File: src/rtl/serial_demux_rx_pkg.sv
// Shared constants, channel ids and FSM state encoding for the serial demux receiver.
// The optional parity bit is selected with the SERIAL_RX_PARITY_EN macro.
package serial_demux_rx_pkg;

    localparam int BUFF_SIZE        = 8;
    localparam int CLKS_PER_BIT_DEF = 16;

    localparam logic CH1 = 1'b0;
    localparam logic CH2 = 1'b1;

    // ST_PARITY is only ever entered when SERIAL_RX_PARITY_EN is defined.
    typedef enum logic [2:0] {
        ST_IDLE      = 3'd0,
        ST_START     = 3'd1,
        ST_CHAN      = 3'd2,
        ST_DATA      = 3'd3,
        ST_PARITY    = 3'd4,
        ST_STOP      = 3'd5,
        ST_WAIT_IDLE = 3'd6
    } rx_state_e;

endpackage

File: src/rtl/serial_demux_rx_if.sv
// Serial line input plus the two demultiplexed channel outputs, error pulses and FSM state.
// valid_1/valid_2 are one-cycle strobes with no ready: the consumer must capture data_out_x
// in the cycle its strobe is high; the two strobes are never high together.
interface serial_demux_rx_if
    import serial_demux_rx_pkg::*;
#(
    parameter int DATA_W = BUFF_SIZE
);

    logic              rx;
    logic [DATA_W-1:0] data_out_1;
    logic              valid_1;
    logic [DATA_W-1:0] data_out_2;
    logic              valid_2;
    logic              frame_err;
    logic              parity_err;
    logic              busy;
    rx_state_e         state;

    modport master (
        input  rx,
        output data_out_1, valid_1, data_out_2, valid_2,
        output frame_err, parity_err, busy, state
    );

    modport slave (
        output rx,
        input  data_out_1, valid_1, data_out_2, valid_2,
        input  frame_err, parity_err, busy, state
    );

endinterface

File: src/rtl/serial_demux_rx_bit_timer.sv
// Free-running bit timer: half_tick marks mid start bit, full_tick marks mid of later bits.
module rx_bit_timer #(
    parameter int CLKS_PER_BIT = 16
) (
    input  logic clk,
    input  logic rst_n,
    input  logic clr,
    output logic half_tick,
    output logic full_tick
);

    localparam int CNT_W = $clog2(CLKS_PER_BIT);

    logic [CNT_W-1:0] cnt;

    always_ff @(posedge clk or negedge rst_n) begin
        if (!rst_n) begin
            cnt <= '0;
        end else if (clr || cnt == CNT_W'(CLKS_PER_BIT - 1)) begin
            cnt <= '0;
        end else begin
            cnt <= cnt + 1'b1;
        end
    end

    assign half_tick = (cnt == CNT_W'(CLKS_PER_BIT / 2 - 1));
    assign full_tick = (cnt == CNT_W'(CLKS_PER_BIT - 1));

endmodule

File: src/rtl/serial_demux_rx.sv
// Deserialises the dual-channel serial link and steers each word to its channel output.
// Define SERIAL_RX_PARITY_EN to expect an even parity bit over channel + data bits.
module serial_demux_rx
    import serial_demux_rx_pkg::*;
#(
    parameter int DATA_W       = BUFF_SIZE,
    parameter int CLKS_PER_BIT = CLKS_PER_BIT_DEF
) (
    input logic              clk,
    input logic              rst_n,
    serial_demux_rx_if.master bus
);

    localparam int              IDX_W    = (DATA_W > 1) ? $clog2(DATA_W) : 1;
    localparam logic [IDX_W-1:0] LAST_IDX = IDX_W'(DATA_W - 1);

    logic              sync_1, sync_2;
    rx_state_e         state, state_nxt;
    logic              timer_clr, half_tick, full_tick;
    logic [DATA_W-1:0] shreg, data_1, data_2;
    logic [IDX_W-1:0]  bit_idx;
    logic              chan, par_bad;
    logic              valid_1_q, valid_2_q, ferr_q, perr_q;
    logic              load_1, load_2, ferr_set, perr_set;

    always_ff @(posedge clk or negedge rst_n) begin
        if (!rst_n) begin
            sync_1 <= 1'b1;
            sync_2 <= 1'b1;
        end else begin
            sync_1 <= bus.rx;
            sync_2 <= sync_1;
        end
    end

    rx_bit_timer #(.CLKS_PER_BIT(CLKS_PER_BIT)) u_timer (
        .clk       (clk),
        .rst_n     (rst_n),
        .clr       (timer_clr),
        .half_tick (half_tick),
        .full_tick (full_tick)
    );

    always_ff @(posedge clk or negedge rst_n) begin
        if (!rst_n) state <= ST_IDLE;
        else        state <= state_nxt;
    end

    always_comb begin
        state_nxt = state;
        timer_clr = 1'b0;
        load_1    = 1'b0;
        load_2    = 1'b0;
        ferr_set  = 1'b0;
        perr_set  = 1'b0;
        case (state)
            ST_IDLE: begin
                timer_clr = 1'b1;
                if (!sync_2) state_nxt = ST_START;
            end
            ST_START: begin
                // A start bit that is high again at mid-bit was a glitch.
                if (half_tick) begin
                    timer_clr = 1'b1;
                    state_nxt = sync_2 ? ST_IDLE : ST_CHAN;
                end
            end
            ST_CHAN: if (full_tick) state_nxt = ST_DATA;
            ST_DATA: begin
                if (full_tick && bit_idx == LAST_IDX) begin
`ifdef SERIAL_RX_PARITY_EN
                    state_nxt = ST_PARITY;
`else
                    state_nxt = ST_STOP;
`endif
                end
            end
`ifdef SERIAL_RX_PARITY_EN
            ST_PARITY: if (full_tick) state_nxt = ST_STOP;
`endif
            ST_STOP: begin
                if (full_tick) begin
                    perr_set = par_bad;
                    if (!sync_2) begin
                        ferr_set  = 1'b1;
                        state_nxt = ST_WAIT_IDLE;
                    end else begin
                        state_nxt = ST_IDLE;
                        load_1    = !par_bad && (chan == CH1);
                        load_2    = !par_bad && (chan == CH2);
                    end
                end
            end
            ST_WAIT_IDLE: begin
                timer_clr = 1'b1;
                if (sync_2) state_nxt = ST_IDLE;
            end
            default: state_nxt = ST_IDLE;
        endcase
    end

    always_ff @(posedge clk or negedge rst_n) begin
        if (!rst_n) begin
            shreg   <= '0;
            bit_idx <= '0;
            chan    <= CH1;
        end else begin
            if (state == ST_IDLE) bit_idx <= '0;
            if (state == ST_CHAN && full_tick) chan <= sync_2;
            if (state == ST_DATA && full_tick) begin
                shreg   <= {sync_2, shreg[DATA_W-1:1]};
                bit_idx <= (bit_idx == LAST_IDX) ? '0 : bit_idx + 1'b1;
            end
        end
    end

`ifdef SERIAL_RX_PARITY_EN
    logic par_acc;

    always_ff @(posedge clk or negedge rst_n) begin
        if (!rst_n) begin
            par_acc <= 1'b0;
            par_bad <= 1'b0;
        end else if (state == ST_IDLE) begin
            par_acc <= 1'b0;
            par_bad <= 1'b0;
        end else if (full_tick) begin
            if (state == ST_CHAN)   par_acc <= sync_2;
            if (state == ST_DATA)   par_acc <= par_acc ^ sync_2;
            if (state == ST_PARITY) par_bad <= par_acc ^ sync_2;
        end
    end
`else
    assign par_bad = 1'b0;
`endif

    always_ff @(posedge clk or negedge rst_n) begin
        if (!rst_n) begin
            data_1    <= '0;
            data_2    <= '0;
            valid_1_q <= 1'b0;
            valid_2_q <= 1'b0;
            ferr_q    <= 1'b0;
            perr_q    <= 1'b0;
        end else begin
            if (load_1) data_1 <= shreg;
            if (load_2) data_2 <= shreg;
            valid_1_q <= load_1;
            valid_2_q <= load_2;
            ferr_q    <= ferr_set;
            perr_q    <= perr_set;
        end
    end

    assign bus.data_out_1 = data_1;
    assign bus.valid_1    = valid_1_q;
    assign bus.data_out_2 = data_2;
    assign bus.valid_2    = valid_2_q;
    assign bus.frame_err  = ferr_q;
    assign bus.parity_err = perr_q;
    assign bus.busy       = (state != ST_IDLE);
    assign bus.state      = state;

endmodule

File: src/flat_wrapper.sv
// flat-port wrapper written by rule: the top's interface ports become plain ports
module serial_demux_rx_flat import serial_demux_rx_pkg::*;
#(
    parameter int DATA_W       = BUFF_SIZE,
    parameter int CLKS_PER_BIT = CLKS_PER_BIT_DEF
)
  (clk, rst_n, bus_rx, bus_data_out_1, bus_valid_1, bus_data_out_2, bus_valid_2, bus_frame_err, bus_parity_err, bus_busy, bus_state);
  serial_demux_rx_if #(.DATA_W(DATA_W)) bus_i ();
  input logic clk;
  input logic rst_n;
  input wire logic [$bits(bus_i.rx)-1:0] bus_rx;
  output wire logic [$bits(bus_i.data_out_1)-1:0] bus_data_out_1;
  output wire logic [$bits(bus_i.valid_1)-1:0] bus_valid_1;
  output wire logic [$bits(bus_i.data_out_2)-1:0] bus_data_out_2;
  output wire logic [$bits(bus_i.valid_2)-1:0] bus_valid_2;
  output wire logic [$bits(bus_i.frame_err)-1:0] bus_frame_err;
  output wire logic [$bits(bus_i.parity_err)-1:0] bus_parity_err;
  output wire logic [$bits(bus_i.busy)-1:0] bus_busy;
  output wire logic [$bits(bus_i.state)-1:0] bus_state;
  assign bus_i.rx = bus_rx;
  assign bus_data_out_1 = bus_i.data_out_1;
  assign bus_valid_1 = bus_i.valid_1;
  assign bus_data_out_2 = bus_i.data_out_2;
  assign bus_valid_2 = bus_i.valid_2;
  assign bus_frame_err = bus_i.frame_err;
  assign bus_parity_err = bus_i.parity_err;
  assign bus_busy = bus_i.busy;
  assign bus_state = bus_i.state;
  serial_demux_rx #(.DATA_W(DATA_W), .CLKS_PER_BIT(CLKS_PER_BIT)) u_core (.clk(clk), .rst_n(rst_n), .bus(bus_i));
endmodule
File: config.mk
export PLATFORM = asap7
export DESIGN_NAME = serial_demux_rx_flat
export DESIGN_NICKNAME = d
export VERILOG_FILES = /design/src/rtl/serial_demux_rx_pkg.sv /design/src/rtl/serial_demux_rx_if.sv /design/src/rtl/serial_demux_rx_bit_timer.sv /design/src/rtl/serial_demux_rx.sv /design/src/flat_wrapper.sv
export SDC_FILE = /design/constraint.sdc
export NUM_CORES = 1
export LEC_CHECK = 0
export BUFFER_PORTS_ARGS = -buffer_cell BUFx2_ASAP7_75t_R
export CAP_MARGIN = 20
export CORE_UTILIZATION = 55
export CORNER = BC
export DETAILED_ROUTE_END_ITERATION = 7
export PLACE_DENSITY_LB_ADDON = 0.1
export SYNTH_ARGS = -nofsm -noshare
export SYNTH_HDL_FRONTEND = slang
export SYNTH_HIERARCHICAL = 1
export SYNTH_MINIMUM_KEEP_SIZE = 0
export SYNTH_SLANG_ARGS = --single-unit
File: constraint.sdc
# times in ps, capacitances in fF
create_clock -name clk -period 515 [get_ports clk]
set_input_delay 25.75 -clock clk [delete_from_list [all_inputs] [get_ports clk]]
set_output_delay 25.75 -clock clk [all_outputs]
set_load 5 [all_outputs]
After elaboration in Yosys (flattened, before gate mapping). Cells that the tools add are included.

Bits in registers: 40. Bits of input ports: 3. Output and inout port bits: 24. Word-level logic and storage cells: 62.

$add $sub $neg: 2. Eq/ne operators: 14. Muxes and demuxes: 24. Bitwise gates (word level): 1. Reductions and logical operators: 9.

Operator list (count): $mux 3 (10); $pmux 3 s6 (1); $mux 1 (10); $ne 2x1->1 const B (5); $eq 3x3->1 const B (3); $eq 3x2->1 const B (2); $reduce_and 6->1 (1); $add 4x1->4 const B (1); $eq 4x3->1 const B (1); $eq 4x4->1 const B (1); $mux 4 (1); $add 3x1->3 const B (1); $eq 3x1->1 const B (1); $logic_and 1x1->1 (3); $logic_not 3->1 (1); $reduce_bool 3->1 (1); $mux 2 (1); $ne 2x2->1 const B (1); $pmux 1 s2 (1); $reduce_bool 2->1 (1); $reduce_or 2->1 (1); $logic_or 1x1->1 (1); $not 1->1 (1).

Longest topological paths before layout.
Word-level depth: 5. Mapped depth: 9. Gate-level depth less buffers: 7.

Modules after synthesis. Netlist, hierarchy kept.

Modules (own cells, without submodules): serial_demux_rx (times used 1, cells an instance 166, area each 25.355 µm², sequential area each 13.647 µm²); rx_bit_timer (times used 1, cells an instance 20, area each 3.193 µm², sequential area each 1.516 µm²).

Worst setup path after synthesis. No wires, ideal clock.

Path type: flip-flop to flip-flop. From: reg u_core.u_timer.cnt[1]. To: reg u_core.data_1[0], in the netlist u_core/bus.data_out_1[0]. Library setup time: 14.7 ps. Arrival time: 203.0 ps. Required time: 500.3 ps. Slack: 297.3 ps. Stages on the path, launching flop included: 8. Buffers on the path: 2. Clock period less this slack: 217.7 ps. Path through: DFFASRHQNx1 > OR3x2 > NOR2x1 > BUFx3 > AND5x1 > AND2x4 > BUFx4f > OA21x2.

Longest elaborated chain between the ends: 3.

RTL lines: from (decl) (RTL line serial_demux_rx_bit_timer.sv:14) `logic [CNT_W-1:0] cnt;`; from (signal assigned) (RTL line serial_demux_rx_bit_timer.sv:22) `cnt <= cnt + 1'b1;`; $eq 4x4->1 (RTL line serial_demux_rx_bit_timer.sv:27) `assign full_tick = (cnt == CNT_W'(CLKS_PER_BIT - 1));`; net u_core.full_tick (RTL line serial_demux_rx.sv:19) `logic timer_clr, half_tick, full_tick;`; $mux 1 (RTL line serial_demux_rx.sv:82) `if (full_tick) begin`; $mux 1 (RTL line serial_demux_rx.sv:56) `case (state)`; net u_core.load_1 (RTL line serial_demux_rx.sv:24) `logic load_1, load_2, ferr_set, perr_set;`; to (signal assigned) (RTL line serial_demux_rx.sv:146) `if (load_1) data_1 <= shreg;`; to (decl) (RTL line serial_demux_rx.sv:20) `logic [DATA_W-1:0] shreg, data_1, data_2;`.

The timed path passes the listed nets, and every way through them passes these cells. A chain may end at the register's enable or synchronous reset.

Worst setup path in the final report.
From: reg u_core.u_timer.cnt[0]. To: reg u_core.bit_idx[1].

Longest elaborated chain between the ends: 3. Elaborated cells between the ends (all ways): 4. Those cells by class: 1 x eq/ne; 1 x mux; 2 x reduce/logical.

RTL lines: $eq 4x4->1 (*) (RTL line serial_demux_rx_bit_timer.sv:27); net u_core.full_tick (RTL line serial_demux_rx.sv:19); $logic_and 1x1->1 (*) (RTL line serial_demux_rx.sv:110) `if (state == ST_DATA && full_tick) begin`; $mux 3 or $reduce_bool 2->1 (tied branches); to (signal assigned) (RTL line serial_demux_rx.sv:112) `bit_idx <= (bit_idx == LAST_IDX) ? '0 : bit_idx + 1'b1;`; to (decl) (RTL line serial_demux_rx.sv:21) `logic [IDX_W-1:0] bit_idx;`.

The timed path passes the listed nets; every way through them passes the cells marked *.

==> run_results.csv <==
group,metric,value,unit
critical_path,worstPathRequired,555,ps
route,ant_nets,0,
clock_tree,clkTransAtPathRegs,28,ps
floorplanning,rows,26,
finish,antenna_cells,0,
min_path,hold_class,"primary input to asynchronous set/reset pin",
synthesis,ys_ff_latch,40,
timing,worst_slew_pin_slew,127,ps
route,wl_per_cell,1.32,um
critical_path,worstSetupStartpointType,"flip-flop",
route,viasPerCell,5.59,
critical_path,r2r_start,"u_core/u_timer/cnt[0]",
place,port_buffers,25,
power_and_ir_drop,power_switching,0.000127,W
synthesis,synth_ff_type,"DFFASRHQNx1",
floorplanning,die_h,9.20,um
clock_tree,postCtsHoldBufs,2,
power_and_ir_drop,seqPwrFrac,0.374,
finish,final-seq-area,15.2,um^2
timing,min_period_over_period,0.489,
finish,final_nets,252,
synthesis,synth_cell_types,33,
power_and_ir_drop,combPwrFrac,0.380,
timing,fmax,3970,MHz
route,drc,0,
grt,grt_pass1_wl,674,um
timing,fin_crit,252,ps
synthesis,async_flop_share,1.00,
clock_tree,clkSinkCount,40,
synthesis,yosys.area.top_type_share,0.531,
timing,hold_viol,0,
critical_path,crit_chain,"OR3x2, NOR2x1, NAND2x1, OR3x1, AND2x2, OR3x1, AND2x2",
synthesis,syn_area,28.5,um^2
clock_tree,numCtsBuffers,5,
floorplanning,chipWidth,9.20,um
synthesis,synth.most_common_cell,"DFFASRHQNx1",
route,drtIter0Drc,9,
critical_path,cp.arrival,293,ps
route,routed_wl,398,um
critical_path,critPathLaunch,"u_core/u_timer/cnt[0]",
timing,finalSetupViolations,0,
clock_tree,clkLatencyLatePin,40,ps
clock_tree,cts_tree,"done",
timing,final.setup.worst_slack,263,ps
power_and_ir_drop,worst_ir_drop_vdd,2.47,mV
flow_run,maxCapViolCount,0,
status,outcome,"completed",
synthesis,netlist_top_cells_count,"DFFASRHQNx1 (40), INVx1 (27), NAND2x1 (23)",
floorplanning,io_pins,27,
timing,finClkSkew,4.27,ps
critical_path,crit_path_max_fanout,11,
finish,multi_input_area,10.6,um^2
power_and_ir_drop,p_leak,16.2,nW
synthesis,yosysSeqAreaShare,0.531,
route,drtPass1Iterations,2,
floorplanning,core,50.0,um^2
timing,rsz0062_at_grt,"no",
floorplanning,dieArea,84.7,um^2
place,dp_worst_setup_slack,265,ps
critical_path,slowest_delay,63,ps
grt,grt_pass1_vias,1508,
place,gp_congestion,0.520,
finish,num-fill-cells,265,
grt,overflow,0,
finish,drive_above_1_share,0.328,
power_and_ir_drop,clkPwrFrac,0.246,
critical_path,end_kind,"flip-flop",
critical_path,slowest_stage,"DFFASRHQNx1",
clock_tree,ctsResizeCount,0,
timing,max_slew_margin,0.602,
clock_tree,htree_num_levels,2,
timing,finalSetupTns,0,ps
power_and_ir_drop,switching_share,0.411,
power_and_ir_drop,internal-power,0.000181,W
timing,drv_slew,0,
synthesis,ys_top_cells_by_area,"DFFASRHQNx1 (53%), OA21x2 (7.5%), NAND2x1 (7.0%)",
power_and_ir_drop,powerDensity,9210,mW/mm^2
synthesis,yosysTopAreaCell,"DFFASRHQNx1",
clock_tree,cts_buffer_depth,2,
route,via_count,1689,
finish,syn_to_final_growth,17.0,%
clock_tree,cts_root_buffer,"BUFx2",
synthesis,yosys_warnings,34,
synthesis,syn_inst,186,
synthesis,syn-mean-instance-area,0.153,um^2
clock_tree,cts_setup_buffers,0,
critical_path,critPathKind,"flip-flop to flip-flop",
grt,grt_use_total,0.0610,
place,dp_hpwl,288,um
floorplanning,start_util,0.571,
grt,grt_max_degree,41,
[layout by cell type (no fill, tap or decap), types with 5 or more instances in the layout]
master and instances:
BUFx2 32, AOI21x1 8, OA21x2 21, NAND2x1 23
INVx1 27, OAI21x1 5, TIEHIx1 40, OR3x1 5
DFFASRHQNx1 40, AND2x2 13, NOR2x1 5
[through the flow]
stage	util	hold WS (ps)	cell area (um^2)	total power (W)	cells
detailed placement	0.647	26.9	32.4	0.000233	292
global route	0.668	3.08	33.4	0.000319	302
global placement	0.647	26.8	32.4	0.000234	292
CTS	0.668	4.77	33.4	0.000309	302
floorplan	-	-0.0417	30.2	0.000234	224
finish	0.668	5.71	33.4	0.000308	302
[power groups by stage]
stage | sequential, W | combinational, W | clock (W)
floorplan | 0.0000983 | 0.000135 | 0
global placement | 0.000117 | 0.000117 | 0
detailed placement | 0.000117 | 0.000116 | 0
CTS | 0.000115 | 0.000117 | 0.0000770
global route | 0.000116 | 0.000122 | 0.0000800
finish | 0.000115 | 0.000117 | 0.0000757
[final timing paths]
kind / to / slack [ps] / cells past startpoint
max: u_core/bit_idx[1] / 263 / 7
max in group asynchronous: u_core/sync_1 / 456 / 1
min reg2reg: u_core/sync_2 / 32 / 1
min: u_core/bus.valid_2 / 6 / 1
min in group clk: u_core/sync_1 / 6 / 3
max reg2reg: u_core/bit_idx[1] / 263 / 7
[logic make-up (layout without fill, tap and decap cells)]
group                  after synthesis  in the layout  synth area share
AND/OR/NAND/NOR                     58             58             0.189
AO/OA/AOI/OAI                       45             45             0.176
flip-flops                          40             40             0.531
buffers and inverters               39             65            0.0935
other                                3             41           0.00460
XOR/XNOR                             1              1           0.00562
[registers in the layout, indices dropped and copies added, names as in the netlist]
name / cells
u_core/u_timer/cnt: 4
u_core/bus.valid_2: 1
u_core/bus.state: 3
u_core/bus.frame_err: 1
u_core/sync_2: 1
u_core/bit_idx: 3
u_core/chan: 1
u_core/bus.data_out_1: 8
u_core/sync_1: 1
u_core/bus.valid_1: 1
u_core/shreg: 8
u_core/bus.data_out_2: 8
[final cells by class]
type,count,share of cell area
Clock buffer,7,0.0231
Clock inverter,1,0.00306
Sequential cell,40,0.454
Timing Repair Buffer,27,0.0589
Multi-Input combinational cell,104,0.317
Tap cell,52,0.0454
Inverter,30,0.0450
Tie cell,41,0.0537
[metal layers]
metal,vias up,global-route usage,part of all wire,routed length (um)
M7,-,0,0,0
M1,676,-,-,-
M4,22,0.0200,0.063,25
M5,0,0.0219,0.030,12
M3,82,0.114,0.50,198
M2,909,0.144,0.40,161
M6,0,0,0,0
[critical path: cells and delay by family (launching register included)]
family	cells	cell delay [ps]
DFF	1	63
and+or+nand+nor	7	188
(Power assumes the default switching activity.)
